**src/rtl/alarm_ring_pkg.sv**
```systemverilog
// Shared definitions for the alarm ring block: packed-BCD time field
// offsets, the separator nibble value, counter widths and FSM states.
package alarm_ring_pkg;

  localparam int SEC_ONES_LSB = 0;
  localparam int SEC_TENS_LSB = 4;
  localparam int SEP0_LSB     = 8;
  localparam int MIN_ONES_LSB = 12;
  localparam int MIN_TENS_LSB = 16;
  localparam int SEP1_LSB     = 20;
  localparam int HR_ONES_LSB  = 24;
  localparam int HR_TENS_LSB  = 28;

  localparam logic [3:0] BCD_SEP = 4'hE;

  localparam int RING_CNT_W = 17;
  localparam int SNZ_CNT_W  = 19;

  typedef enum logic [1:0] {
    ST_IDLE   = 2'd0,
    ST_RING   = 2'd1,
    ST_SNOOZE = 2'd2
  } state_t;

  // Hours and minutes must agree and the seconds must read 00;
  // separator nibbles and the alarm's seconds field play no part.
  function automatic logic time_match(input logic [31:0] t, input logic [31:0] a);
    return (t[HR_TENS_LSB  +: 4] == a[HR_TENS_LSB  +: 4]) &&
           (t[HR_ONES_LSB  +: 4] == a[HR_ONES_LSB  +: 4]) &&
           (t[MIN_TENS_LSB +: 4] == a[MIN_TENS_LSB +: 4]) &&
           (t[MIN_ONES_LSB +: 4] == a[MIN_ONES_LSB +: 4]) &&
           (t[SEC_TENS_LSB +: 4] == 4'h0) &&
           (t[SEC_ONES_LSB +: 4] == 4'h0);
  endfunction

endpackage

```
**src/rtl/alarm_ring_btn_edge.sv**
```systemverilog
// Push-button conditioner: two-flop synchronizer into the clk_1khz domain
// followed by a rising-edge detector producing a one-cycle pulse.
module btn_edge (
  input  logic clk_1khz,
  input  logic rst_n,
  input  logic i_btn,
  output logic o_pulse
);

  logic r_sync1;
  logic r_sync2;
  logic r_prev;

  // Synchronize the raw level and keep its previous value for edge detection.
  always_ff @(posedge clk_1khz or negedge rst_n) begin
    if (!rst_n) begin
      r_sync1 <= 1'b0;
      r_sync2 <= 1'b0;
      r_prev  <= 1'b0;
    end else begin
      r_sync1 <= i_btn;
      r_sync2 <= r_sync1;
      r_prev  <= r_sync2;
    end
  end

  assign o_pulse = r_sync2 & ~r_prev;

endmodule

```
**src/rtl/alarm_ring.sv**
```systemverilog
// Alarm clock ring controller: detects the start of the alarm minute,
// rings with a gated 500 Hz tone, supports snooze and stop buttons and
// auto-stops after a bounded ring time.
module alarm_ring
  import alarm_ring_pkg::*;
#(
  parameter int RING_MS   = 60000,
  parameter int SNOOZE_MS = 300000,
  parameter int BEEP_MS   = 500
) (
  input  logic        clk_1khz,
  input  logic        rst_n,
  input  logic        en,
  input  logic [31:0] time_in,
  input  logic [31:0] alarm_in,
  input  logic        alarm_on,
  input  logic        stop,
  input  logic        snooze,
  output logic        ringing,
  output logic        snoozing,
  output logic        buzzer
);

  localparam logic [RING_CNT_W-1:0] RING_LAST = RING_CNT_W'(RING_MS - 1);
  localparam logic [SNZ_CNT_W-1:0]  SNZ_LAST  = SNZ_CNT_W'(SNOOZE_MS - 1);
  localparam logic [RING_CNT_W-1:0] BEEP_W    = RING_CNT_W'(BEEP_MS);

  state_t                r_state;
  logic [RING_CNT_W-1:0] r_ring_cnt;
  logic [SNZ_CNT_W-1:0]  r_snz_cnt;
  logic                  r_tone;
  logic                  r_match_d;
  logic                  r_ringing;
  logic                  r_snoozing;
  logic                  r_buzzer;

  logic                  w_match;
  logic                  w_trigger;
  logic                  w_stop_pulse;
  logic                  w_snooze_pulse;
  logic [RING_CNT_W-1:0] w_ring_inc;
  logic [SNZ_CNT_W-1:0]  w_snz_inc;
  logic                  w_beep_inc;
  logic                  w_sep_unused;

  btn_edge u_stop_edge (
    .clk_1khz (clk_1khz),
    .rst_n    (rst_n),
    .i_btn    (stop),
    .o_pulse  (w_stop_pulse)
  );

  btn_edge u_snooze_edge (
    .clk_1khz (clk_1khz),
    .rst_n    (rst_n),
    .i_btn    (snooze),
    .o_pulse  (w_snooze_pulse)
  );

  // Separators and alarm seconds are carried on the bus but never compared.
  assign w_sep_unused = ^{time_in[SEP0_LSB +: 4] ^ BCD_SEP, time_in[SEP1_LSB +: 4],
                          alarm_in[SEP0_LSB +: 4], alarm_in[SEP1_LSB +: 4],
                          alarm_in[SEC_ONES_LSB +: 8]};

  assign w_match   = time_match(time_in, alarm_in);
  assign w_trigger = w_match & ~r_match_d & alarm_on & en;

  // Counters saturate instead of wrapping.
  assign w_ring_inc = (r_ring_cnt == {RING_CNT_W{1'b1}}) ? r_ring_cnt : r_ring_cnt + 17'd1;
  assign w_snz_inc  = (r_snz_cnt == {SNZ_CNT_W{1'b1}}) ? r_snz_cnt : r_snz_cnt + 19'd1;
  // Beep is on during even-numbered BEEP_MS windows of the ring counter.
  assign w_beep_inc = ((w_ring_inc / BEEP_W) & 17'd1) == 17'd0;

  // Delay match by one cycle; reset to 1 so a reset inside the alarm minute does not ring.
  always_ff @(posedge clk_1khz or negedge rst_n) begin
    if (!rst_n) begin
      r_match_d <= 1'b1;
    end else begin
      r_match_d <= w_match;
    end
  end

  // Ring FSM with counters and registered outputs updated alongside the state.
  always_ff @(posedge clk_1khz or negedge rst_n) begin
    if (!rst_n) begin
      r_state    <= ST_IDLE;
      r_ring_cnt <= '0;
      r_snz_cnt  <= '0;
      r_tone     <= 1'b0;
      r_ringing  <= 1'b0;
      r_snoozing <= 1'b0;
      r_buzzer   <= 1'b0;
    end else if (!en) begin
      r_state    <= ST_IDLE;
      r_ring_cnt <= '0;
      r_snz_cnt  <= '0;
      r_tone     <= 1'b0;
      r_ringing  <= 1'b0;
      r_snoozing <= 1'b0;
      r_buzzer   <= 1'b0;
    end else begin
      case (r_state)
        ST_IDLE: begin
          r_snz_cnt  <= '0;
          r_ring_cnt <= '0;
          r_snoozing <= 1'b0;
          if (w_trigger) begin
            r_state   <= ST_RING;
            r_tone    <= 1'b1;
            r_ringing <= 1'b1;
            r_buzzer  <= 1'b1;
          end else begin
            r_state   <= ST_IDLE;
            r_tone    <= 1'b0;
            r_ringing <= 1'b0;
            r_buzzer  <= 1'b0;
          end
        end
        ST_RING: begin
          // Stop wins over snooze when both pulses arrive together.
          if (!alarm_on || w_stop_pulse || (r_ring_cnt == RING_LAST)) begin
            r_state    <= ST_IDLE;
            r_ring_cnt <= '0;
            r_snz_cnt  <= '0;
            r_tone     <= 1'b0;
            r_ringing  <= 1'b0;
            r_snoozing <= 1'b0;
            r_buzzer   <= 1'b0;
          end else if (w_snooze_pulse) begin
            r_state    <= ST_SNOOZE;
            r_ring_cnt <= '0;
            r_snz_cnt  <= '0;
            r_tone     <= 1'b0;
            r_ringing  <= 1'b0;
            r_snoozing <= 1'b1;
            r_buzzer   <= 1'b0;
          end else begin
            r_state    <= ST_RING;
            r_ring_cnt <= w_ring_inc;
            r_snz_cnt  <= '0;
            r_tone     <= ~r_tone;
            r_ringing  <= 1'b1;
            r_snoozing <= 1'b0;
            r_buzzer   <= w_beep_inc & ~r_tone;
          end
        end
        ST_SNOOZE: begin
          if (!alarm_on || w_stop_pulse) begin
            r_state    <= ST_IDLE;
            r_snz_cnt  <= '0;
            r_tone     <= 1'b0;
            r_ringing  <= 1'b0;
            r_snoozing <= 1'b0;
            r_buzzer   <= 1'b0;
          end else if (r_snz_cnt == SNZ_LAST) begin
            r_state    <= ST_RING;
            r_snz_cnt  <= '0;
            r_tone     <= 1'b1;
            r_ringing  <= 1'b1;
            r_snoozing <= 1'b0;
            r_buzzer   <= 1'b1;
          end else begin
            r_state    <= ST_SNOOZE;
            r_snz_cnt  <= w_snz_inc;
            r_tone     <= 1'b0;
            r_ringing  <= 1'b0;
            r_snoozing <= 1'b1;
            r_buzzer   <= 1'b0;
          end
          r_ring_cnt <= '0;
        end
        default: begin
          r_state    <= ST_IDLE;
          r_ring_cnt <= '0;
          r_snz_cnt  <= '0;
          r_tone     <= 1'b0;
          r_ringing  <= 1'b0;
          r_snoozing <= 1'b0;
          r_buzzer   <= 1'b0;
        end
      endcase
    end
  end

  assign ringing  = r_ringing;
  assign snoozing = r_snoozing;
  assign buzzer   = r_buzzer;

endmodule

```
**config.mk**
```make
export PLATFORM = asap7
export DESIGN_NAME = alarm_ring
export DESIGN_NICKNAME = d
export VERILOG_FILES = /design/src/rtl/alarm_ring_pkg.sv /design/src/rtl/alarm_ring_btn_edge.sv /design/src/rtl/alarm_ring.sv
export SDC_FILE = /design/constraint.sdc
export NUM_CORES = 1
export LEC_CHECK = 0
export BUFFER_PORTS_ARGS = -buffer_cell BUFx2_ASAP7_75t_R
export CAP_MARGIN = 10
export CORE_ASPECT_RATIO = 1.25
export CORE_MARGIN = 2
export CORE_UTILIZATION = 35
export CORNER = WC
export DETAILED_ROUTE_END_ITERATION = 8
export MAX_ROUTING_LAYER = M5
export PLACE_DENSITY = 0.66
export SYNTH_ARGS = -nofsm -noshare
export SYNTH_HDL_FRONTEND = slang
export SYNTH_SLANG_ARGS = --single-unit
```
**constraint.sdc**
```tcl
# times in ps, capacitances in fF
create_clock -name clk_1khz -period 1970 [get_ports clk_1khz]
set_clock_uncertainty 10 [all_clocks]
set_input_delay 295.5 -clock clk_1khz [delete_from_list [all_inputs] [get_ports clk_1khz]]
set_output_delay 295.5 -clock clk_1khz [all_outputs]
set_load 3 [all_outputs]
```
**asap7_excerpts/config.mk**
```make
# Some lines of asap7/config.mk
# A value set with ?= is a default, which the design's own settings replace.
export DONT_USE_CELLS          = *x1p*_ASAP7* *xp*_ASAP7*
export DONT_USE_CELLS          += SDF* ICG*
export IO_PLACER_H             ?= M4
export IO_PLACER_V             ?= M5
export MIN_ROUTING_LAYER       ?= M2
export MIN_CLK_ROUTING_LAYER   ?= M4
export MAX_ROUTING_LAYER       ?= M7
```
**asap7_excerpts/tech.lef**
```lef
# Some lines of asap7/lef/asap7_tech_1x_201209.lef
LAYER M1
  TYPE ROUTING ;
  DIRECTION VERTICAL ;
  PITCH 0.036 ;
  WIDTH 0.018 ;
END M1
LAYER M2
  TYPE ROUTING ;
  DIRECTION HORIZONTAL ;
  WIDTH 0.018 ;
  PITCH 0.045 0.036 ;
END M2
LAYER M3
  TYPE ROUTING ;
  DIRECTION VERTICAL ;
  PITCH 0.036 ;
  WIDTH 0.018 ;
END M3
LAYER M4
  TYPE ROUTING ;
  DIRECTION HORIZONTAL ;
  PITCH 0.048 ;
  WIDTH 0.024 ;
END M4
LAYER M5
  TYPE ROUTING ;
  DIRECTION VERTICAL ;
  PITCH 0.048 ;
  WIDTH 0.024 ;
END M5
LAYER M6
  TYPE ROUTING ;
  DIRECTION HORIZONTAL ;
  PITCH 0.064 ;
  WIDTH 0.032 ;
END M6
LAYER M7
  TYPE ROUTING ;
  DIRECTION VERTICAL ;
  PITCH 0.064 ;
  WIDTH 0.032 ;
  TYPE ROUTING ;
  DIRECTION VERTICAL ;
END M7
# Some lines of asap7/lef/asap7sc7p5t_28_R_1x_220121a.lef
SITE asap7sc7p5t
  CLASS CORE ;
  SIZE 0.054 BY 0.270 ;
END asap7sc7p5t
```
**asap7_excerpts/setRC.tcl**
```tcl
# Some lines of asap7/setRC.tcl
# kohm/um and fF/um, for estimates until the routed wires are extracted.
set_layer_rc -layer M2 -resistance 4.62311E-02 -capacitance 1.84542E-01
set_layer_rc -layer M3 -resistance 3.63251E-02 -capacitance 1.53955E-01
set_layer_rc -layer M4 -resistance 2.03083E-02 -capacitance 1.89434E-01
set_layer_rc -layer M5 -resistance 1.93005E-02 -capacitance 1.71593E-01
set_layer_rc -layer M6 -resistance 1.18619E-02 -capacitance 1.76146E-01
set_layer_rc -layer M7 -resistance 1.25311E-02 -capacitance 1.47030E-01
set_wire_rc -signal -resistance 3.23151E-02 -capacitance 1.73323E-01
set_wire_rc -clock -resistance 5.13971E-02 -capacitance 1.44549E-01
```
**asap7_excerpts/cells.lib**
```liberty
/* Parts of the Liberty data used for synthesis and timing (excerpt, values as in the source).
   Cells: for some kinds of gate, the type with the most instances after synthesis of the first run.
   Some cells of the worst setup path after synthesis of the first run are included. Some of that
   path's arcs have their delay table, in full. Where several tables fit an arc's edges, the slowest
   sets its delay; tables that set no delay on this path are left out. The other tables are samples,
   cut to their first index points. Units and nominal conditions, the same in each file, are given
   once. Other cells, attributes and tables are omitted. */
/* asap7/lib/NLDM/asap7sc7p5t_INVBUF_RVT_SS_nldm_220122.lib.gz */
library (asap7sc7p5t_INVBUF_RVT_SS_nldm_211120) {
  delay_model : table_lookup;
  capacitive_load_unit (1,ff);
  leakage_power_unit : "1pW";
  time_unit : "1ps";
  voltage_unit : "1V";
  nom_temperature : 100;
  nom_voltage : 0.63;
  operating_conditions (PVT_0P63V_100C) {
    process : 1;
    temperature : 100;
    voltage : 0.63;
  }
  lu_table_template (delay_template_7x7_x1) {
    variable_1 : input_net_transition;
    variable_2 : total_output_net_capacitance;
  }
  cell (BUFx6f_ASAP7_75t_R) {
    area : 0.1458;
    pin (Y) {
      direction : output;
      function : "A";
      max_capacitance : 184.32;
      timing () {
        related_pin : "A";
        timing_sense : positive_unate;
        timing_type : combinational;
        cell_fall (delay_template_7x7_x1) {
          index_1 ("5, 10, 20, 40, 80, 160, 320");
          index_2 ("2.88, 5.76, 11.52, 23.04, 46.08, 92.16, 184.32");
          values ( \
            "23.4347, 26.8166, 32.4494, 42.4492, 61.4884, 99.0754, 174.014", \
            "25.3251, 28.6431, 34.2268, 44.2316, 63.2571, 100.827, 175.808", \
            "28.8082, 32.1925, 37.8381, 47.8333, 66.8814, 104.484, 179.415", \
            "35.6888, 39.0962, 44.7122, 54.6717, 73.7153, 111.175, 186.126", \
            "45.8207, 49.4843, 55.4354, 65.6246, 84.6795, 122.125, 197.015", \
            "59.1864, 63.2342, 69.599, 80.1976, 99.4632, 136.81, 211.456", \
            "76.2117, 80.7925, 87.8708, 99.0524, 118.571, 156.154, 230.7" \
          );
        }
      }
    }
    pin (A) {
      direction : input;
      capacitance : 1.11924;
    }
  }
}
/* asap7/lib/NLDM/asap7sc7p5t_OA_RVT_SS_nldm_211120.lib.gz */
library (asap7sc7p5t_OA_RVT_SS_nldm_211120) {
  lu_table_template (delay_template_7x7_x1) {
    variable_1 : input_net_transition;
    variable_2 : total_output_net_capacitance;
  }
  cell (OA33x2_ASAP7_75t_R) {
    area : 0.1458;
    pin (Y) {
      direction : output;
      function : "(A1 * B1) + (A1 * B2) + (A1 * B3) + (A2 * B1) + (A2 * B2) + (A2 * B3) + (A3 * B1) + (A3 * B2) + (A3 * B3)";
      max_capacitance : 92.16;
      timing () {
        related_pin : "A1";
        timing_sense : positive_unate;
        timing_type : combinational;
        when : "(!A2 * !A3 * B1 * B2 * !B3)";
        cell_fall (delay_template_7x7_x1) {
          index_1 ("5, 10, 20, 40, 80, 160, 320");
          index_2 ("1.44, 2.88, 5.76, 11.52, 23.04, 46.08, 92.16");
          values ( \
            "62.463, 69.4407, 80.2886, 97.7537, 128.024, 184.936, 296.888", \
            "63.6733, 70.6392, 81.4816, 98.9353, 129.266, 186.135, 298.097", \
            "65.6444, 72.6223, 83.476, 100.942, 131.244, 188.105, 300.086", \
            "69.1472, 76.1587, 87.0776, 104.416, 134.731, 191.611, 303.659", \
            "76.2473, 83.2207, 94.0377, 111.515, 141.864, 198.753, 310.724", \
            "87.3616, 94.6199, 105.908, 123.827, 154.276, 211.229, 323.208", \
            "104.143, 111.967, 123.825, 142.481, 173.635, 231.093, 343.106" \
          );
        }
      }
    }
    pin (A1) {
      direction : input;
      capacitance : 0.47547;
    }
    pin (A2) {
      direction : input;
      capacitance : 0.447283;
    }
    pin (A3) {
      direction : input;
      capacitance : 0.509;
    }
    pin (B1) {
      direction : input;
      capacitance : 0.507334;
    }
    pin (B2) {
      direction : input;
      capacitance : 0.487607;
    }
    pin (B3) {
      direction : input;
      capacitance : 0.543279;
    }
  }
}
/* asap7/lib/NLDM/asap7sc7p5t_SEQ_RVT_SS_nldm_220123.lib */
library (asap7sc7p5t_SEQ_RVT_SS_nldm_220123) {
  power_lut_template (passive_power_template_7x1) {
    variable_1 : input_transition_time;
  }
  cell (DFFASRHQNx1_ASAP7_75t_R) {
    area : 0.37908;
    leakage_power () {
      value : 4004.39;
    }
    pin (QN) {
      direction : output;
      function : "IQN";
      max_capacitance : 46.08;
    }
    pin (CLK) {
      direction : input;
      capacitance : 0.433982;
      internal_power () {
        when : "(!D * !RESETN * !SETN * !QN)";
        rise_power (passive_power_template_7x1) {
          index_1 ("5, 10");
          values ( \
            "0.212268, 0.210696" \
          );
        }
      }
    }
    pin (D) {
      direction : input;
      capacitance : 0.527811;
    }
    pin (RESETN) {
      direction : input;
      capacitance : 0.704025;
    }
    pin (SETN) {
      direction : input;
      capacitance : 1.02641;
    }
    ff (IQN,IQNN) {
      clear : "!SETN";
      clocked_on : "CLK";
      next_state : "!D";
      preset : "!RESETN";
    }
  }
}
/* asap7/lib/NLDM/asap7sc7p5t_SIMPLE_RVT_SS_nldm_211120.lib.gz */
library (asap7sc7p5t_SIMPLE_RVT_SS_nldm_211120) {
  cell (AND2x2_ASAP7_75t_R) {
    area : 0.08748;
    leakage_power () {
      value : 2258.46;
    }
    pin (Y) {
      direction : output;
      function : "(A * B)";
      max_capacitance : 92.16;
    }
    pin (A) {
      direction : input;
      capacitance : 0.447496;
    }
    pin (B) {
      direction : input;
      capacitance : 0.490388;
    }
  }
  cell (NAND2x1_ASAP7_75t_R) {
    area : 0.08748;
    leakage_power () {
      value : 1019.9;
    }
    pin (Y) {
      direction : output;
      function : "(!A) + (!B)";
      max_capacitance : 46.08;
    }
    pin (A) {
      direction : input;
      capacitance : 0.924899;
    }
    pin (B) {
      direction : input;
      capacitance : 0.924444;
    }
  }
}
```
Yosys cells after proc, flatten, opt, wreduce, memory -nomap -nowiden
Index checks and enable logic that the tools add are counted.
{ "word_totals": {"ff_bits": 49, "inputBits": 70, "output_inout_bits": 3, "word_cells": 88} }
{ "classes": {"addsub": 2, "div_mod_pow": 1, "eq_ne": 11, "mux": 38, "bitwise": 10, "reduce_logical": 12} }
{ "ops": {"columns": ["operator", "n"], "rows": [
  ["$mux 19", 5],
  ["$mux 17", 5],
  ["$eq 19x19->1 const B", 2],
  ["$add 19x1->19 const B", 1],
  ["$mux 1", 18],
  ["$add 17x1->17 const B", 1],
  ["$div 17x9->17 const B", 1],
  ["$eq 17x16->1 const B", 1],
  ["$eq 17x17->1 const B", 1],
  ["$logic_not 17->1", 1],
  ["$eq 4x4->1", 4],
  ["$mux 2", 5],
  ["$pmux 1 s3", 3],
  ["$logic_not 4->1", 2],
  ["$and 1x1->1", 6],
  ["$pmux 2 s3", 1],
  ["$logic_and 1x1->1", 5],
  ["$ne 5x5->1 const B", 1],
  ["$not 1->1", 4],
  ["$eq 2x1->1 const B", 1],
  ["$eq 2x2->1 const B", 1],
  ["$logic_not 2->1", 1],
  ["$logic_or 1x1->1", 2],
  ["$pmux 1 s2", 1],
  ["$logic_not 1->1", 1]
]} }

Logic depth before layout (Yosys ltp)
Gate-level depths: netlist of the first run.
{ "logic_depth": {"depth_word": 12, "ltp_mapped": 31, "mapped_depth_nobuf": 22} }

Modules after synthesis
From an unflattened synthesis of the first run, not the netlist that was laid out.
{ "unflattened": {"hier_cells": 590, "area_unflattened_um2": 76.851} }
{ "modules_own_cells": {"columns": ["module", "instances", "cells_each", "area_per_inst_um2", "seq_area_each_um2"], "rows": [
  ["alarm_ring", 1, 576, 73.935, 15.542],
  ["btn_edge", 2, 7, 1.458, 1.137]
]} }

Worst setup path before layout of the first run
OpenSTA, ideal clock, no wires.
{ "synth_path": {"kind": "reg2reg", "from": "register r_ring_cnt[0]", "to": "register r_buzzer (netlist: buzzer)", "setup_ps": 10.6, "t_arrival_ps": 1487.1, "required_ps": 1949.4, "slack_ps": 462.3, "stages_incl_launch_ff": 30, "path_buffers": 7, "synth_period_minus_slack_ps": 1507.7, "cell_sequence": "DFFASRHQNx1 OR5x1 BUFx6f OR3x1 OR3x1 XNOR2x1 OA33x2 BUFx6f AND4x1 OA211x2 OR3x1 AO21x1 BUFx6f AOI21x1 BUFx2 AO221x1 XNOR2x2 NOR3x1 AO21x1 AOI211x1 OR4x1 BUFx6f AO221x1 AO32x1 BUFx6f AOI211x1 XNOR2x2 OR5x1 OA211x2 BUFx6f"} }
{ "synth_via": {"elab_chain_len": 9, "word_cells_on_any_way": 12, "classes_between": "add/sub (1); div (1); eq/ne (2); mux (5); bitwise (1); reduce/logical (2)"} }
{ "synth_rtl": {"columns": ["item", "line_no", "text"], "rows": [
  ["from (decl)", "alarm_ring.sv:29", "logic [RING_CNT_W-1:0] r_ring_cnt;"],
  ["from (signal assigned)", "alarm_ring.sv:139", "r_ring_cnt <= w_ring_inc;"],
  ["$add 17x1->17 or $eq 17x17->1 (tied branches)", "alarm_ring.sv:69", "assign w_ring_inc = (r_ring_cnt == {RING_CNT_W{1'b1}}) ? r_ring_cnt : r_ring_cnt + 17'd1;"],
  ["$mux 17", "alarm_ring.sv:69", null],
  ["$div 17x9->17", "alarm_ring.sv:72", "assign w_beep_inc = ((w_ring_inc / BEEP_W) & 17'd1) == 17'd0;"],
  ["$logic_not 17->1", "alarm_ring.sv:72", null],
  ["$and 1x1->1", "alarm_ring.sv:144", "r_buzzer <= w_beep_inc & ~r_tone;"],
  ["$mux 1", "alarm_ring.sv:129", "end else if (w_snooze_pulse) begin"],
  ["$mux 1 (*)", "alarm_ring.sv:121", "if (!alarm_on || w_stop_pulse || (r_ring_cnt == RING_LAST)) begin"],
  ["$pmux 1 s3 (*)", "alarm_ring.sv:102", "case (r_state)"],
  ["$mux 1 (*)", "alarm_ring.sv:93", "end else if (!en) begin"],
  ["to (signal assigned)", "alarm_ring.sv:144", null],
  ["to (decl)", "alarm_ring.sv:35", "logic r_buzzer;"]
]} }
Every way passes the cells marked *; elsewhere a longest branch is shown, timed or not.
A chain may end at the register's enable or synchronous reset.

Worst setup path in the final report of the first run
{ "layout_path": {"from": "register r_ring_cnt[5]", "to": "register r_buzzer (netlist: buzzer)"} }
The elaborated chain is that of the path after synthesis.

Use of the excerpt's cells after synthesis of the first run
{ "synth_cells_by_type": {"columns": ["cell_type", "n", "total_area_um2"], "rows": [
  ["AND2x2", 48, 4.199],
  ["DFFASRHQNx1", 47, 17.817],
  ["NAND2x1", 47, 4.112],
  ["BUFx6f", 8, 1.166],
  ["OA33x2", 2, 0.292],
  ["other types (35)", 423, 47.239],
  ["total", 575, 74.825]
]} }

Cell delays on the worst setup path before layout of the first run
OpenSTA, ideal clock, no wires.
{ "synth_launch": {"kind": "reg2reg", "launch_clock_arrival_ps": 0.0} }
{ "synth_arcs": {"columns": ["cell_type", "pins", "edge_in_out", "in_slew_ps", "output_load_fF", "cell_delay_ps", "t_out_ps"], "rows": [
  ["DFFASRHQNx1", "CLK->QN", "rise->fall", 0.0, 2.91, 102.2, 102.2],
  ["OR5x1", "E->Y", "fall->fall", 60.4, 1.12, 83.3, 185.6],
  ["BUFx6f", "A->Y", "fall->fall", 31.1, 6.69, 36.9, 222.5],
  ["OR3x1", "A->Y", "fall->fall", 18.9, 2.18, 53.1, 275.6],
  ["OR3x1", "C->Y", "fall->fall", 33.2, 2.30, 59.6, 335.2],
  ["XNOR2x1", "B->Y", "fall->fall", 35.6, 2.94, 47.1, 382.3],
  ["OA33x2", "A1->Y", "fall->fall", 44.1, 1.12, 68.3, 450.6],
  ["BUFx6f", "A->Y", "fall->fall", 25.2, 4.76, 32.8, 483.4],
  ["AND4x1", "C->Y", "fall->fall", 15.6, 0.45, 24.8, 508.2],
  ["OA211x2", "A1->Y", "fall->fall", 10.9, 1.67, 51.1, 559.3],
  ["OR3x1", "C->Y", "fall->fall", 25.7, 2.32, 58.4, 617.7],
  ["AO21x1", "A2->Y", "fall->fall", 34.5, 1.12, 39.4, 657.1],
  ["[6 not listed]", null, null, null, null, null, null],
  ["AO21x1", "A2->Y", "rise->rise", 38.3, 4.58, 60.2, 983.0],
  ["AOI211x1", "A1->Y", "rise->fall", 70.7, 1.07, 39.1, 1022.1],
  ["OR4x1", "D->Y", "fall->fall", 45.1, 1.12, 67.1, 1089.2],
  ["BUFx6f", "A->Y", "fall->fall", 26.7, 6.22, 35.0, 1124.2],
  ["AO221x1", "B2->Y", "fall->fall", 18.0, 0.38, 42.5, 1166.7],
  ["AO32x1", "A2->Y", "fall->fall", 15.9, 1.12, 47.6, 1214.3],
  ["BUFx6f", "A->Y", "fall->fall", 22.5, 5.01, 32.2, 1246.4],
  ["AOI211x1", "B->Y", "fall->rise", 15.9, 1.68, 31.2, 1277.6],
  ["XNOR2x2", "A->Y", "rise->fall", 68.3, 0.43, 64.4, 1342.0],
  ["OR5x1", "C->Y", "fall->fall", 14.4, 0.45, 66.5, 1408.5],
  ["OA211x2", "A1->Y", "fall->fall", 23.2, 1.12, 51.6, 1460.1],
  ["BUFx6f", "A->Y", "fall->fall", 22.9, 0.52, 27.0, 1487.1]
]} }
{ "synth_capture": {"t_arrival_ps": 1487.1, "required_ps": 1949.4, "slack_ps": 462.3} }

==> results of run 1 <==
-- per-layer routing --
| layer | vias to the layer above | GRT usage (%) | share of wire [%] |
|---|---|---|---|
| M3 | 256 | 11.39 | 53 |
| M7 | - | - | 0 |
| M5 | 0 | 1.689 | 6.5 |
| M6 | 0 | - | 0 |
| M4 | 66 | 0.7658 | 5.0 |
| M1 | 2208 | - | - |
| M2 | 3125 | 10.46 | 35 |
-- worst min path at each step --
| stage | endpoint | slack (ps) | cells after the start |
|---|---|---|---|
| 2_1_floorplan | u_snooze_edge.r_sync2 | 57 | 1 |
| 3_3_place_gp | u_stop_edge.r_sync2 | 61 | 1 |
| 3_5_place_dp | u_stop_edge.r_sync2 | 62 | 1 |
| 4_1_cts | u_stop_edge.r_sync2 | 62 | 1 |
| 5_1_grt | u_stop_edge.r_prev | 64 | 1 |
| 6_report | u_stop_edge.r_prev | 61 | 1 |
-- cell usage after synthesis, types with 2 or more instances --
cell                     instances
NOR2x1_ASAP7_75t_R              11
OA22x2_ASAP7_75t_R               2
AO211x2_ASAP7_75t_R              6
DFFASRHQNx1_ASAP7_75t_R         47
AOI21x1_ASAP7_75t_R             17
AND4x1_ASAP7_75t_R              19
AND2x2_ASAP7_75t_R              48
BUFx2_ASAP7_75t_R               18
OR3x1_ASAP7_75t_R               28
OR4x1_ASAP7_75t_R               20
AOI211x1_ASAP7_75t_R             6
NAND3x1_ASAP7_75t_R              4
AO32x1_ASAP7_75t_R               7
BUFx6f_ASAP7_75t_R               8
XNOR2x2_ASAP7_75t_R             20
MAJx2_ASAP7_75t_R                2
OR2x2_ASAP7_75t_R               21
OA21x2_ASAP7_75t_R              25
OA33x2_ASAP7_75t_R               2
OA211x2_ASAP7_75t_R             13
AO221x1_ASAP7_75t_R              7
OR5x1_ASAP7_75t_R               16
OA31x2_ASAP7_75t_R               8
OAI21x1_ASAP7_75t_R             19
NAND2x1_ASAP7_75t_R             47
AOI221x1_ASAP7_75t_R             4
AO21x1_ASAP7_75t_R              39
BUFx3_ASAP7_75t_R                3
OAI22x1_ASAP7_75t_R              2
AND3x1_ASAP7_75t_R              27
INVx1_ASAP7_75t_R               33
AO31x2_ASAP7_75t_R               5
NOR3x1_ASAP7_75t_R              10
XOR2x2_ASAP7_75t_R              25
-- placed cells by master, fill, tap and decap left out, drive strengths merged, types with 5 or more instances in the layout --
cell       count
AND2          49
AND3          27
AND4          19
AO21          39
AO211          6
AO221          7
AO31           5
AO32           7
AOI21         17
AOI211         6
BUF           55
DFFASRHQN     47
INV           35
NAND2         47
NOR2          11
NOR3          10
OA21          25
OA211         13
OA31           8
OAI21         19
OR2           21
OR3           28
OR4           20
OR5           16
TIEHI         47
XNOR2         21
XOR2          25
-- kinds of logic (layout without fill, tap and decap cells) --
logic type,after synthesis,after routing,synth area share [%]
buffers and inverters,62,90,5.592
AO/OA/AOI/OAI,164,164,27.86
flip-flops,47,47,23.81
AND/OR/NAND/NOR,253,253,32.44
XOR/XNOR,46,46,9.879
other,1,47,0.05846
adder cells (fa/ha/maj),2,2,0.3507
-- area by class of cell --
| class | count | area share, % |
|---|---|---|
| Multi-Input combinational cell | 465 | 64.45 |
| Inverter | 33 | 1.763 |
| Timing Repair Buffer | 49 | 4.362 |
| Clock inverter | 2 | 0.2492 |
| Clock buffer | 6 | 0.7121 |
| Sequential cell | 47 | 21.76 |
| Tap cell | 118 | 4.202 |
| Tie cell | 47 | 2.510 |
-- stage by stage --
step                utilization (%)  hold slack (ps)  std cells
floorplan                         -            57.23        621
CTS                           39.50            61.55        767
global route                  39.50            63.52        767
global placement              39.12            60.95        759
finish                        39.50            60.56        767
detailed placement            39.12            61.75        759
-- report_power, final --
| group | total (mW) | switching [mW] | internal [mW] |
|---|---|---|---|
| sequential | 0.0128 | 0.0000567 | 0.0126 |
| combinational | 0.00442 | 0.00160 | 0.00194 |
| clock | 0.0122 | 0.00765 | 0.00452 |
==> Implementation_results.wiki, run 1 <==
{| class="wikitable"
! Metric !! Value
|-
| Filler instances || between 1k and 1.5k
|-
| Number of flip-flops in the largest register || 19
|-
| Fmax || slightly below 600 MHz
|-
| Status || finished clean
|-
| Pin count of the biggest net entering global routing || 26
|-
| Worst ir drop on vdd || about 0.00023 V
|-
| Share of the clock period used by the worst path after layout || 86.24%
|-
| Final-report max-slew violation count || 0
|-
| Pleak || ~970 nW
|-
| Setup slack of the most critical reg-to-reg path || 271 ps
|-
| Kind of end point of the critical path || flip-flop
|-
| Number of post-CTS setup repair buffers || 0
|-
| Routed vias/inst || between 7 and 8
|-
| Critical hold path startpoint || u_stop_edge.r_sync2
|-
| Routed M2 length || 523 um
|-
| Critical setup path kind || reg -> reg
|-
| Final weighted congestion in routability-driven placement || 0.6527
|-
| Reg2Reg Capture Point || buzzer
|-
| Synth Register Bits || 47
|-
| Maximum fanout along the worst path || 11
|-
| Share of final-layout standard cells stronger than drive strength 1 || 36.21%
|-
| Aggregate global routing overflow || 0
|-
| Routed WL per cell || approximately 1.9 um
|-
| Clock root buffer master || BUFx4_ASAP7_75t_R
|-
| Die height || 20.35 um
|-
| Final-report setup violation count || 0
|-
| Growth of design area from synthesis to finish || 9.450%
|-
| Power Density || 358.5 nW/um^2
|-
| Register area || 17.82 um^2
|-
| Place WS || approximately 280 ps
|-
| Most instantiated flip-flop cell in the synthesis netlist || DFFASRHQNx1_ASAP7_75t_R
|-
| Cells on worst reg2reg path || 22
|-
| Number of hold violations in the final report || 0
|-
| Cell-by-cell listing of the critical path || OR4x1 > NOR3x1 > NAND2x1 > OA31x2 > OA33x2 > NAND2x1 > AND4x1 > OR3x1 > AO21x1 > AOI21x1 > OA211x2 > OR4x1 > NAND2x1 > AND4x1 > AOI211x1 > OR4x1 > AO221x1 > AO32x1 > AOI211x1 > XNOR2x2 > OR5x1 > OA211x2
|-
| Capture point of the critical path || buzzer
|-
| Die span in x || ~17 um
|-
| Post-synthesis area per instance || 0.1301 um^2
|-
| Sum of M3 wire segment lengths after detailed routing || about 790 um
|-
| Area of the multi-input gates || between 50 and 60 um^2
|-
| Pre-antenna DRT Iters || 4
|-
| Net count reported at finish || 718
|-
| Global Route Usage Sum || under 10%
|-
| Longest individual stage delay on the worst path || between 100 and 150 ps
|-
| Critical Path AT || 1768 ps
|-
| Initial Utilization || a little over a third
|-
| Top Ports || 73
|-
| Slew at the pin closest to its max-slew limit || about 180 ps
|-
| Total detailed-routing wirelength || approximately 1.5 mm
|-
| Largest cells by area after synthesis || DFFASRHQNx1_ASAP7_75t_R 24%, AND2x2_ASAP7_75t_R 5.6%, NAND2x1_ASAP7_75t_R 5.5%
|-
| Kind of launch point of the worst setup path || flip-flop
|-
| Cell family with the largest share of critical-path delay || simple AND/OR/NAND/NOR gates
|-
| Largest register by flop count || r_snz_cnt
|-
| Inserted Diodes || 0
|-
| Synth warnings || 1
|-
| Via count || roughly 5.7k
|-
| Required arrival time at the worst endpoint || 2039 ps
|-
| Iter 0 DRT Violations || 149
|-
| Number of H-tree levels || 2
|-
| Post-DP HPWL || between 1 and 1.5 mm
|-
| Depth of the critical timing path with buffers and inverters included || 22
|-
| Number of buffers between clock root and the deepest sink || 2
|-
| Hold buffers post-CTS || 0
|-
| Number of standard cells after synthesis || between 500 and 600
|-
| Antenna violation net count after detailed routing || 0
|-
| Core box area || approximately 210 um^2
|-
| Worst-path clk slew || between 40 and 50 ps
|-
| Number of remaining DRC errors || 0
|-
| Via count of the first global-routing pass || a little over 5k
|-
| Path class of the lowest-slack min-delay path || reg -> reg
|-
| Cell type of the slowest stage on the worst timing path || DFFASRHQNx1_ASAP7_75t_R
|-
| FF-to-FF Start || r_ring_cnt[5]
|-
| Setup repair after global routing missed its margin || false
|-
| Setup TNS || 0 ps
|-
| Count of port buffers added during placement || 48
|-
| Core Rows || 59
|-
| Final critical delay including setup and external delays || ~1700 ps
|-
| Clock latency of the later-clocked register in the worst-skew pair || 86 ps
|-
| Max capacitance violation total || 0
|-
| Async set-reset flop share out of synthesis || between 90% and 100%
|-
| Wire length of the first global-routing pass || around 2.4 mm
|-
| Number of buffer and inverter instances along the worst setup path || 0
|-
| Final std cell area, no fill || between 80 and 90 um^2
|-
| Count of instances resized after the clock tree is built || 0
|-
| Clock net sink count || 47
|-
| Total cell area at the placement stage || 81.11 um^2
|-
| Post-synth top area cell || DFFASRHQNx1_ASAP7_75t_R
|-
| Critical path startpoint || r_ring_cnt[5]
|-
| M4 wire length || 74 um
|-
| Top Registers || r_snz_cnt: 19 flops, r_ring_cnt: 17 flops
|-
| Crit path setup slack, layout || 271.2 ps
|-
| Number of CTS-inserted buffers || 5
|-
| Netlist cell types || 40
|-
| Share of synthesized area occupied by flip-flops and latches || about a quarter
|-
| Max-slew headroom at the worst pin || between 40% and 50%
|-
| Die Area || ~350 um^2
|-
| CTS tree || done
|-
| Area share of the leading cell type in the synthesized netlist || between 20% and 30%
|-
| Post-route total power || 0.02936 mW
|-
| Cell Area, Synth || approximately 75 um^2
|}
(Power assumes the default switching activity.)
==> run 2, diff against run 1 <==
Settings changed: CORE_UTILIZATION 35 to 40, PLACE_DENSITY 0.66 to 0.71.
==> Implementation_results.wiki, run 2 (synthesis results as in run 1) <==
{| class="wikitable"
! Metric !! Value
|-
| Cells on worst reg2reg path || 22
|-
| Final weighted congestion in routability-driven placement || between 0.6 and 0.7
|-
| Most frequent cell on the critical path || OR4x1_ASAP7_75t_R
|-
| Required arrival time at the worst endpoint || about 2000 ps
|-
| Kind of launch point of the worst setup path || flip-flop
|-
| Top Ports || 73
|-
| Number of flip-flops in the largest register || 19
|-
| Top Registers || r_snz_cnt: 19 flops, r_ring_cnt: 17 flops
|-
| Number of buffers between clock root and the deepest sink || 2
|-
| Setup slack of the most critical reg-to-reg path || about 270 ps
|-
| Critical setup path kind || reg -> reg
|-
| Die height || between 15 and 20 um
|-
| Power Density || ~360 nW/um^2
|-
| Max capacitance violation total || 0
|-
| Routed WL per cell || between 1.5 and 2 um
|-
| FF-to-FF Start || r_ring_cnt[5]
|-
| Initial Utilization || about two fifths
|-
| Global Route Usage Sum || between 7 and 8%
|-
| Die span in x || about 16 um
|-
| Final std cell area, no fill || 81.93 um^2
|-
| Pleak || 971.1 nW
|-
| Commonest cells after routing, fill and taps aside || 49 x BUFx2_ASAP7_75t_R, 48 x AND2x2_ASAP7_75t_R, 47 x NAND2x1_ASAP7_75t_R, 47 x DFFASRHQNx1_ASAP7_75t_R, 47 x TIEHIx1_ASAP7_75t_R
|-
| Longest individual stage delay on the worst path || 137 ps
|-
| Leading cell type in the layout, fill and taps excluded || BUFx2_ASAP7_75t_R
|-
| Number of buffer and inverter instances along the worst setup path || 0
|-
| Worst ir drop on vdd || approximately 0.00026 V
|-
| Post-DP HPWL || 1.223 mm
|-
| Number of post-CTS setup repair buffers || 0
|-
| Inserted Diodes || 0
|-
| Setup repair after global routing missed its margin || false
|-
| Reg2Reg Capture Point || buzzer
|-
| Net count reported at finish || approximately 700
|-
| Cell family with the largest share of critical-path delay || compound AO/OA/AOI/OAI gates
|-
| Depth of the critical timing path with buffers and inverters included || 22
|-
| Total detailed-routing wirelength || between 1 and 1.5 mm
|-
| Core Rows || 56
|-
| Max-slew headroom at the worst pin || about 44%
|-
| Pin count of the biggest net entering global routing || 27
|-
| Antenna violation net count after detailed routing || 0
|-
| CTS tree || done
|-
| Critical path startpoint || r_ring_cnt[5]
|-
| Post-route total power || around 0.029 mW
|-
| Slew at the pin closest to its max-slew limit || roughly 180 ps
|-
| Die Area || approximately 310 um^2
|-
| Cell type of the slowest stage on the worst timing path || DFFASRHQNx1_ASAP7_75t_R
|-
| Final-report setup violation count || 0
|-
| Final critical delay including setup and external delays || approximately 1700 ps
|-
| Share of the clock period used by the worst path after layout || 86.18%
|-
| Iter 0 DRT Violations || between 150 and 200
|-
| Clock latency of the later-clocked register in the worst-skew pair || around 86 ps
|-
| Number of remaining DRC errors || 0
|-
| Setup TNS || 0 ps
|-
| Final-report max-slew violation count || 0
|-
| Growth of design area from synthesis to finish || 9.489%
|-
| Core box area || ~180 um^2
|-
| Number of CTS-inserted buffers || 5
|-
| Pre-antenna DRT Iters || 4
|-
| Routed vias/inst || 7.298
|-
| Share of final-layout standard cells stronger than drive strength 1 || a little over a third
|-
| Aggregate global routing overflow || 0
|-
| Clock root buffer master || BUFx4_ASAP7_75t_R
|-
| Clock net sink count || 47
|-
| Largest register by flop count || r_snz_cnt
|-
| Count of port buffers added during placement || between 40 and 50
|-
| Kind of end point of the critical path || flip-flop
|-
| Fmax || between 500 and 600 MHz
|-
| Number of H-tree levels || 2
|-
| Count of instances resized after the clock tree is built || 0
|-
| Critical Path AT || ~1800 ps
|-
| Number of hold violations in the final report || 0
|-
| Total cell area at the placement stage || 80.93 um^2
|-
| Wire length of the first global-routing pass || ~2.5 mm
|-
| Capture point of the critical path || buzzer
|-
| Cell-by-cell listing of the critical path || OR4x1 > NOR3x1 > NAND2x1 > OA31x2 > OA33x2 > NAND2x1 > AND4x1 > OR3x1 > AO21x1 > AOI21x1 > OA211x2 > OR4x1 > AO221x1 > OA33x2 > AND2x4 > OR4x1 > AO221x1 > AO32x1 > AOI211x1 > XNOR2x2 > OR5x1 > OA211x2
|-
| Status || finished clean
|-
| Path class of the lowest-slack min-delay path || reg -> reg
|-
| Via count of the first global-routing pass || 5249
|-
| Maximum fanout along the worst path || 11
|-
| Via count || about 5.6k
|-
| Worst-path clk slew || around 45 ps
|-
| Hold buffers post-CTS || 0
|}
==> run 2: cell types whose count changed in the layout (fill, tap and decap cells not counted), sizes merged <==
cell,previous run,this run
BUF,55,54
CKINVDC,0,1
==> run 2: area by class of cell <==
| cell class | count | area (um^2) |
|---|---|---|
| clock buffer | 5 | 0.5103 |
| tie | 47 | 2.056 |
| tap | 112 | 3.266 |
| inverter | 33 | 1.443 |
| timing repair buffer | 49 | 3.572 |
| sequential | 47 | 17.82 |
| clock inverter | 3 | 0.4811 |
| fill | 908 | 101.8 |
| multi-input combinational | 465 | 52.78 |
==> run 2: power breakdown <==
| group | internal, mW | total [mW] | switching (mW) |
|---|---|---|---|
| clock network | 0.00430 | 0.0120 | 0.00767 |
| logic | 0.00194 | 0.00440 | 0.00158 |
| registers | 0.0126 | 0.0128 | 0.0000594 |
==> run 2: how the worst min path moves through the flow <==
| stage | start | depth (start not counted) | to | slack (ps) |
|---|---|---|---|---|
| after floorplan | u_snooze_edge.r_sync1 | 1 | u_snooze_edge.r_sync2 | 57 |
| after global placement | u_snooze_edge.r_sync1 | 1 | u_snooze_edge.r_sync2 | 58 |
| after detailed placement | u_stop_edge.r_sync1 | 1 | u_stop_edge.r_sync2 | 58 |
| after CTS | u_stop_edge.r_sync1 | 1 | u_stop_edge.r_sync2 | 57 |
| after global routing | u_stop_edge.r_sync1 | 1 | u_stop_edge.r_sync2 | 59 |
| final | u_stop_edge.r_sync1 | 1 | u_stop_edge.r_sync2 | 57 |
==> run 2: per-stage QoR <==
| step | worst slack, ps | util (%) | cells | hold WS, ps |
|---|---|---|---|---|
| floorplan | 462.3 | - | 621 | 57.23 |
| global placement | 297.0 | 44.06 | 753 | 58.48 |
| detailed placement | 289.7 | 44.06 | 753 | 57.79 |
| CTS | 284.1 | 44.60 | 761 | 56.72 |
| global route | 218.6 | 44.60 | 761 | 59.22 |
| finish | 272.2 | 44.60 | 761 | 57.13 |
==> run 2: worst register-to-register path, stage by stage, from the launching register on <==
cell                     delay, ps
DFFASRHQNx1_ASAP7_75t_R        137
OR4x1_ASAP7_75t_R              117
NOR3x1_ASAP7_75t_R              66
NAND2x1_ASAP7_75t_R             62
OA31x2_ASAP7_75t_R              75
OA33x2_ASAP7_75t_R              84
NAND2x1_ASAP7_75t_R             41
AND4x1_ASAP7_75t_R              62
OR3x1_ASAP7_75t_R               44
AO21x1_ASAP7_75t_R              89
AOI21x1_ASAP7_75t_R             93
OA211x2_ASAP7_75t_R             80
OR4x1_ASAP7_75t_R              102
AO221x1_ASAP7_75t_R             64
OA33x2_ASAP7_75t_R              66
AND2x4_ASAP7_75t_R              37
OR4x1_ASAP7_75t_R               99
AO221x1_ASAP7_75t_R             64
AO32x1_ASAP7_75t_R              76
AOI211x1_ASAP7_75t_R            45
XNOR2x2_ASAP7_75t_R             67
OR5x1_ASAP7_75t_R               69
OA211x2_ASAP7_75t_R             50
==> run 2: metal layers <==
metal	track usage (%)	wire length [um]
M2	11.27	524
M3	13.00	811
M4	1.943	129
M5	1.120	23
M6	-	0
M7	-	0
==> run 3, diff against run 2 <==
Settings changed: ABC_AREA from default to 1, RECOVER_POWER from default to 25.
==> Implementation_results.wiki, run 3 <==
{| class="wikitable"
! Metric !! Value
|-
| Via count || ~5.3k
|-
| Via count of the first global-routing pass || 5047
|-
| Critical setup path kind || reg -> reg
|-
| Number of flip-flops in the largest register || 19
|-
| Top Registers || r_snz_cnt: 19 flops, r_ring_cnt: 17 flops
|-
| Placed instance count || between 800 and 900
|-
| Synth warnings || 1
|-
| Kind of end point of the critical path || flip-flop
|-
| CTS tree || done
|-
| Path class of the lowest-slack min-delay path || reg -> reg
|-
| Critical Path AT || between 1500 and 2000 ps
|-
| Setup TNS || 0 ps
|-
| Number of hold violations in the final report || 0
|-
| Die span in x || 16.32 um
|-
| Cell type of the slowest stage on the worst timing path || DFFASRHQNx1_ASAP7_75t_R
|-
| Largest cells by area after synthesis || DFFASRHQNx1_ASAP7_75t_R 23%, NOR2x1_ASAP7_75t_R 9.1%, NAND2x1_ASAP7_75t_R 9.0%
|-
| Worst hold margin || ~56 ps
|-
| Aggregate global routing overflow || 0
|-
| Iter 0 DRT Violations || between 90 and 100
|-
| Filler instances || around 990
|-
| Post-DP HPWL || between 1 and 1.5 mm
|-
| Pleak || 960.8 nW
|-
| Count of port buffers added during placement || 48
|-
| Die height || just under 20 um
|-
| Commonest cells after routing, fill and taps aside || 98 x INVx1_ASAP7_75t_R, 79 x NOR2x1_ASAP7_75t_R, 78 x NAND2x1_ASAP7_75t_R, 55 x OAI21x1_ASAP7_75t_R, 51 x BUFx2_ASAP7_75t_R
|-
| Final-report max-slew violation count || 0
|-
| Final critical delay including setup and external delays || around 1800 ps
|-
| M4 wire length || between 50 and 60 um
|-
| Non-filler cells, final || ~840
|-
| Final weighted congestion in routability-driven placement || 0.6435
|-
| Initial Utilization || 40.93%
|-
| Inserted Diodes || 0
|-
| Count of instances resized after the clock tree is built || 0
|-
| Core Rows || 56
|-
| Async set-reset flop share out of synthesis || 100.0%
|-
| Required arrival time at the worst endpoint || slightly above 2000 ps
|-
| Area share of the leading cell type in the synthesized netlist || 23.49%
|-
| Number of standard cells after synthesis || roughly 630
|-
| Top-count cell post-synth || INVx1_ASAP7_75t_R
|-
| Main combinational cell family by area after synthesis || simple AND/OR/NAND/NOR gates
|-
| Number of buffer and inverter instances along the worst setup path || 5
|-
| Crit path setup slack, layout || roughly 210 ps
|-
| Setup repair after global routing missed its margin || false
|-
| Pre-antenna DRT Iters || 4
|-
| Kind of launch point of the worst setup path || flip-flop
|-
| Antenna violation net count after detailed routing || 0
|-
| Number of buffers between clock root and the deepest sink || 2
|-
| Synth Register Bits || 47
|-
| Die Area || approximately 320 um^2
|-
| Post-synth top area cell || DFFASRHQNx1_ASAP7_75t_R
|-
| Routed WL per cell || 1.559 um
|-
| Number of post-CTS setup repair buffers || 0
|-
| Register area || about 18 um^2
|-
| Clock net sink count || between 40 and 50
|-
| Depth of the critical timing path with buffers and inverters included || 40
|-
| End-of-flow core utilization || 45.85%
|-
| Max-slew headroom at the worst pin || just under 30%
|-
| Cell family with the largest share of critical-path delay || simple AND/OR/NAND/NOR gates
|-
| Most instantiated flip-flop cell in the synthesis netlist || DFFASRHQNx1_ASAP7_75t_R
|-
| Routed vias/inst || 6.253
|-
| Cells on worst reg2reg path || 40
|-
| Number of remaining DRC errors || 0
|-
| Global Route Usage Sum || ~6.6%
|-
| Net count reported at finish || 798
|-
| Post-synthesis adder-cell area fraction || 0.1730%
|-
| Post-synthesis area per instance || between 0.1 and 0.15 um^2
|-
| Max capacitance violation total || 0
|-
| Leading cell type in the layout, fill and taps excluded || INVx1_ASAP7_75t_R
|-
| Place WS || roughly 200 ps
|-
| Core box area || 185.3 um^2
|-
| Hold buffers post-CTS || 0
|-
| Complex-gate fraction of the synthesized area || around a fifth
|-
| Area of the multi-input gates || about 53 um^2
|-
| Pin count of the biggest net entering global routing || 35
|-
| Sum of M3 wire segment lengths after detailed routing || between 700 and 800 um
|-
| Top Ports || 73
|-
| Top cell types by occurrence after synthesis || 98 x INVx1_ASAP7_75t_R, 79 x NOR2x1_ASAP7_75t_R, 78 x NAND2x1_ASAP7_75t_R
|-
| Longest individual stage delay on the worst path || between 100 and 150 ps
|-
| Share of the clock period used by the worst path after layout || between 80% and 90%
|-
| Share of the synthesized netlist area taken by xor and xnor gates || about a tenth
|-
| Synthesized-area fraction occupied by and/or/nand/nor cells || between 30% and 40%
|-
| Growth of design area from synthesis to finish || 12.03%
|-
| Share of final-layout standard cells stronger than drive strength 1 || around 25%
|-
| Final-report setup violation count || 0
|-
| Number of CTS-inserted buffers || 5
|-
| Number of H-tree levels || 2
|-
| Worst ir drop on vdd || about 0.0003 V
|-
| Worst-path clk slew || 39 ps
|-
| Largest register by flop count || r_snz_cnt
|-
| Slew at the pin closest to its max-slew limit || between 200 and 250 ps
|-
| Clock root buffer master || BUFx4_ASAP7_75t_R
|-
| Cell Area, Synth || 75.86 um^2
|-
| Netlist cell types || 31
|-
| Total detailed-routing wirelength || 1.311 mm
|-
| Worst hold path cell count || 1
|-
| Wire length of the first global-routing pass || roughly 2.2 mm
|-
| Power Density || about 350 nW/um^2
|-
| Maximum fanout along the worst path || 10
|-
| Share of synthesized area occupied by flip-flops and latches || around a quarter
|-
| Most frequent cell on the critical path || OAI21x1_ASAP7_75t_R
|-
| Clock latency of the later-clocked register in the worst-skew pair || between 80 and 90 ps
|-
| Fmax || about 570 MHz
|-
| Routed M2 length || around 440 um
|-
| Status || finished clean
|}
run 3: changes by cell type in the layout (fill, tap and decap cells not counted), sizes merged, moves of 15 or more:
cell,delta
NOR2,+76
NAND2,+42
OR5,-16
OAI21,+36
AOI21,+19
AO21,-15
INV,+68
OR2,-20
OR3,-27
OR4,-17
NAND3,+22
run 3: cells by family after synthesis:
group | count (synthesis)
AND/OR/NAND/NOR | 288
AO/OA/AOI/OAI | 138
buffers and inverters | 110
XOR/XNOR | 48
flip-flops | 47
adder cells (fa/ha/maj) | 1
other | 1
run 3: area by class of cell:
class	count	share of cell area [%]
inverters	103	5.387
well taps	112	3.843
tie cells	47	2.419
multi-input cells	475	62.17
flip-flops and latches	47	20.96
repair buffers	49	4.203
clock buffers	8	1.012
run 3: through the flow:
step	cell area (um^2)	power (mW)
3_3_place_gp	84.13	0.01770
6_report	84.99	0.03005
5_1_grt	84.99	0.03127
4_1_cts	84.99	0.03033
2_1_floorplan	77.87	0.01584
3_5_place_dp	84.13	0.01774
run 3: routing by layer:
metal	vias to the layer above	share of wire (%)	global-route usage [%]
M3	177	54	11.39
M7	-	0	-
M1	2182	-	-
M4	75	4.1	0.7470
M2	2825	34	9.741
M6	0	0	-
M5	0	7.9	2.488
run 3: where the power goes:
part           internal, mW  switching [mW]
sequential           0.0126       0.0000360
combinational       0.00200         0.00171
clock               0.00602         0.00667
total                0.0207         0.00842
run 3: worst paths after layout:
check                                          from  slack [ps]                  to
worst min-delay path            u_stop_edge.r_sync2          56  u_stop_edge.r_prev
max in group asynchronous                     rst_n        1523           r_match_d
worst max register to register       r_ring_cnt[13]         209              buzzer
worst min register to register  u_stop_edge.r_sync2          56  u_stop_edge.r_prev
min in group asynchronous                     rst_n         204        r_snz_cnt[8]
worst max-delay path                 r_ring_cnt[13]         209              buzzer
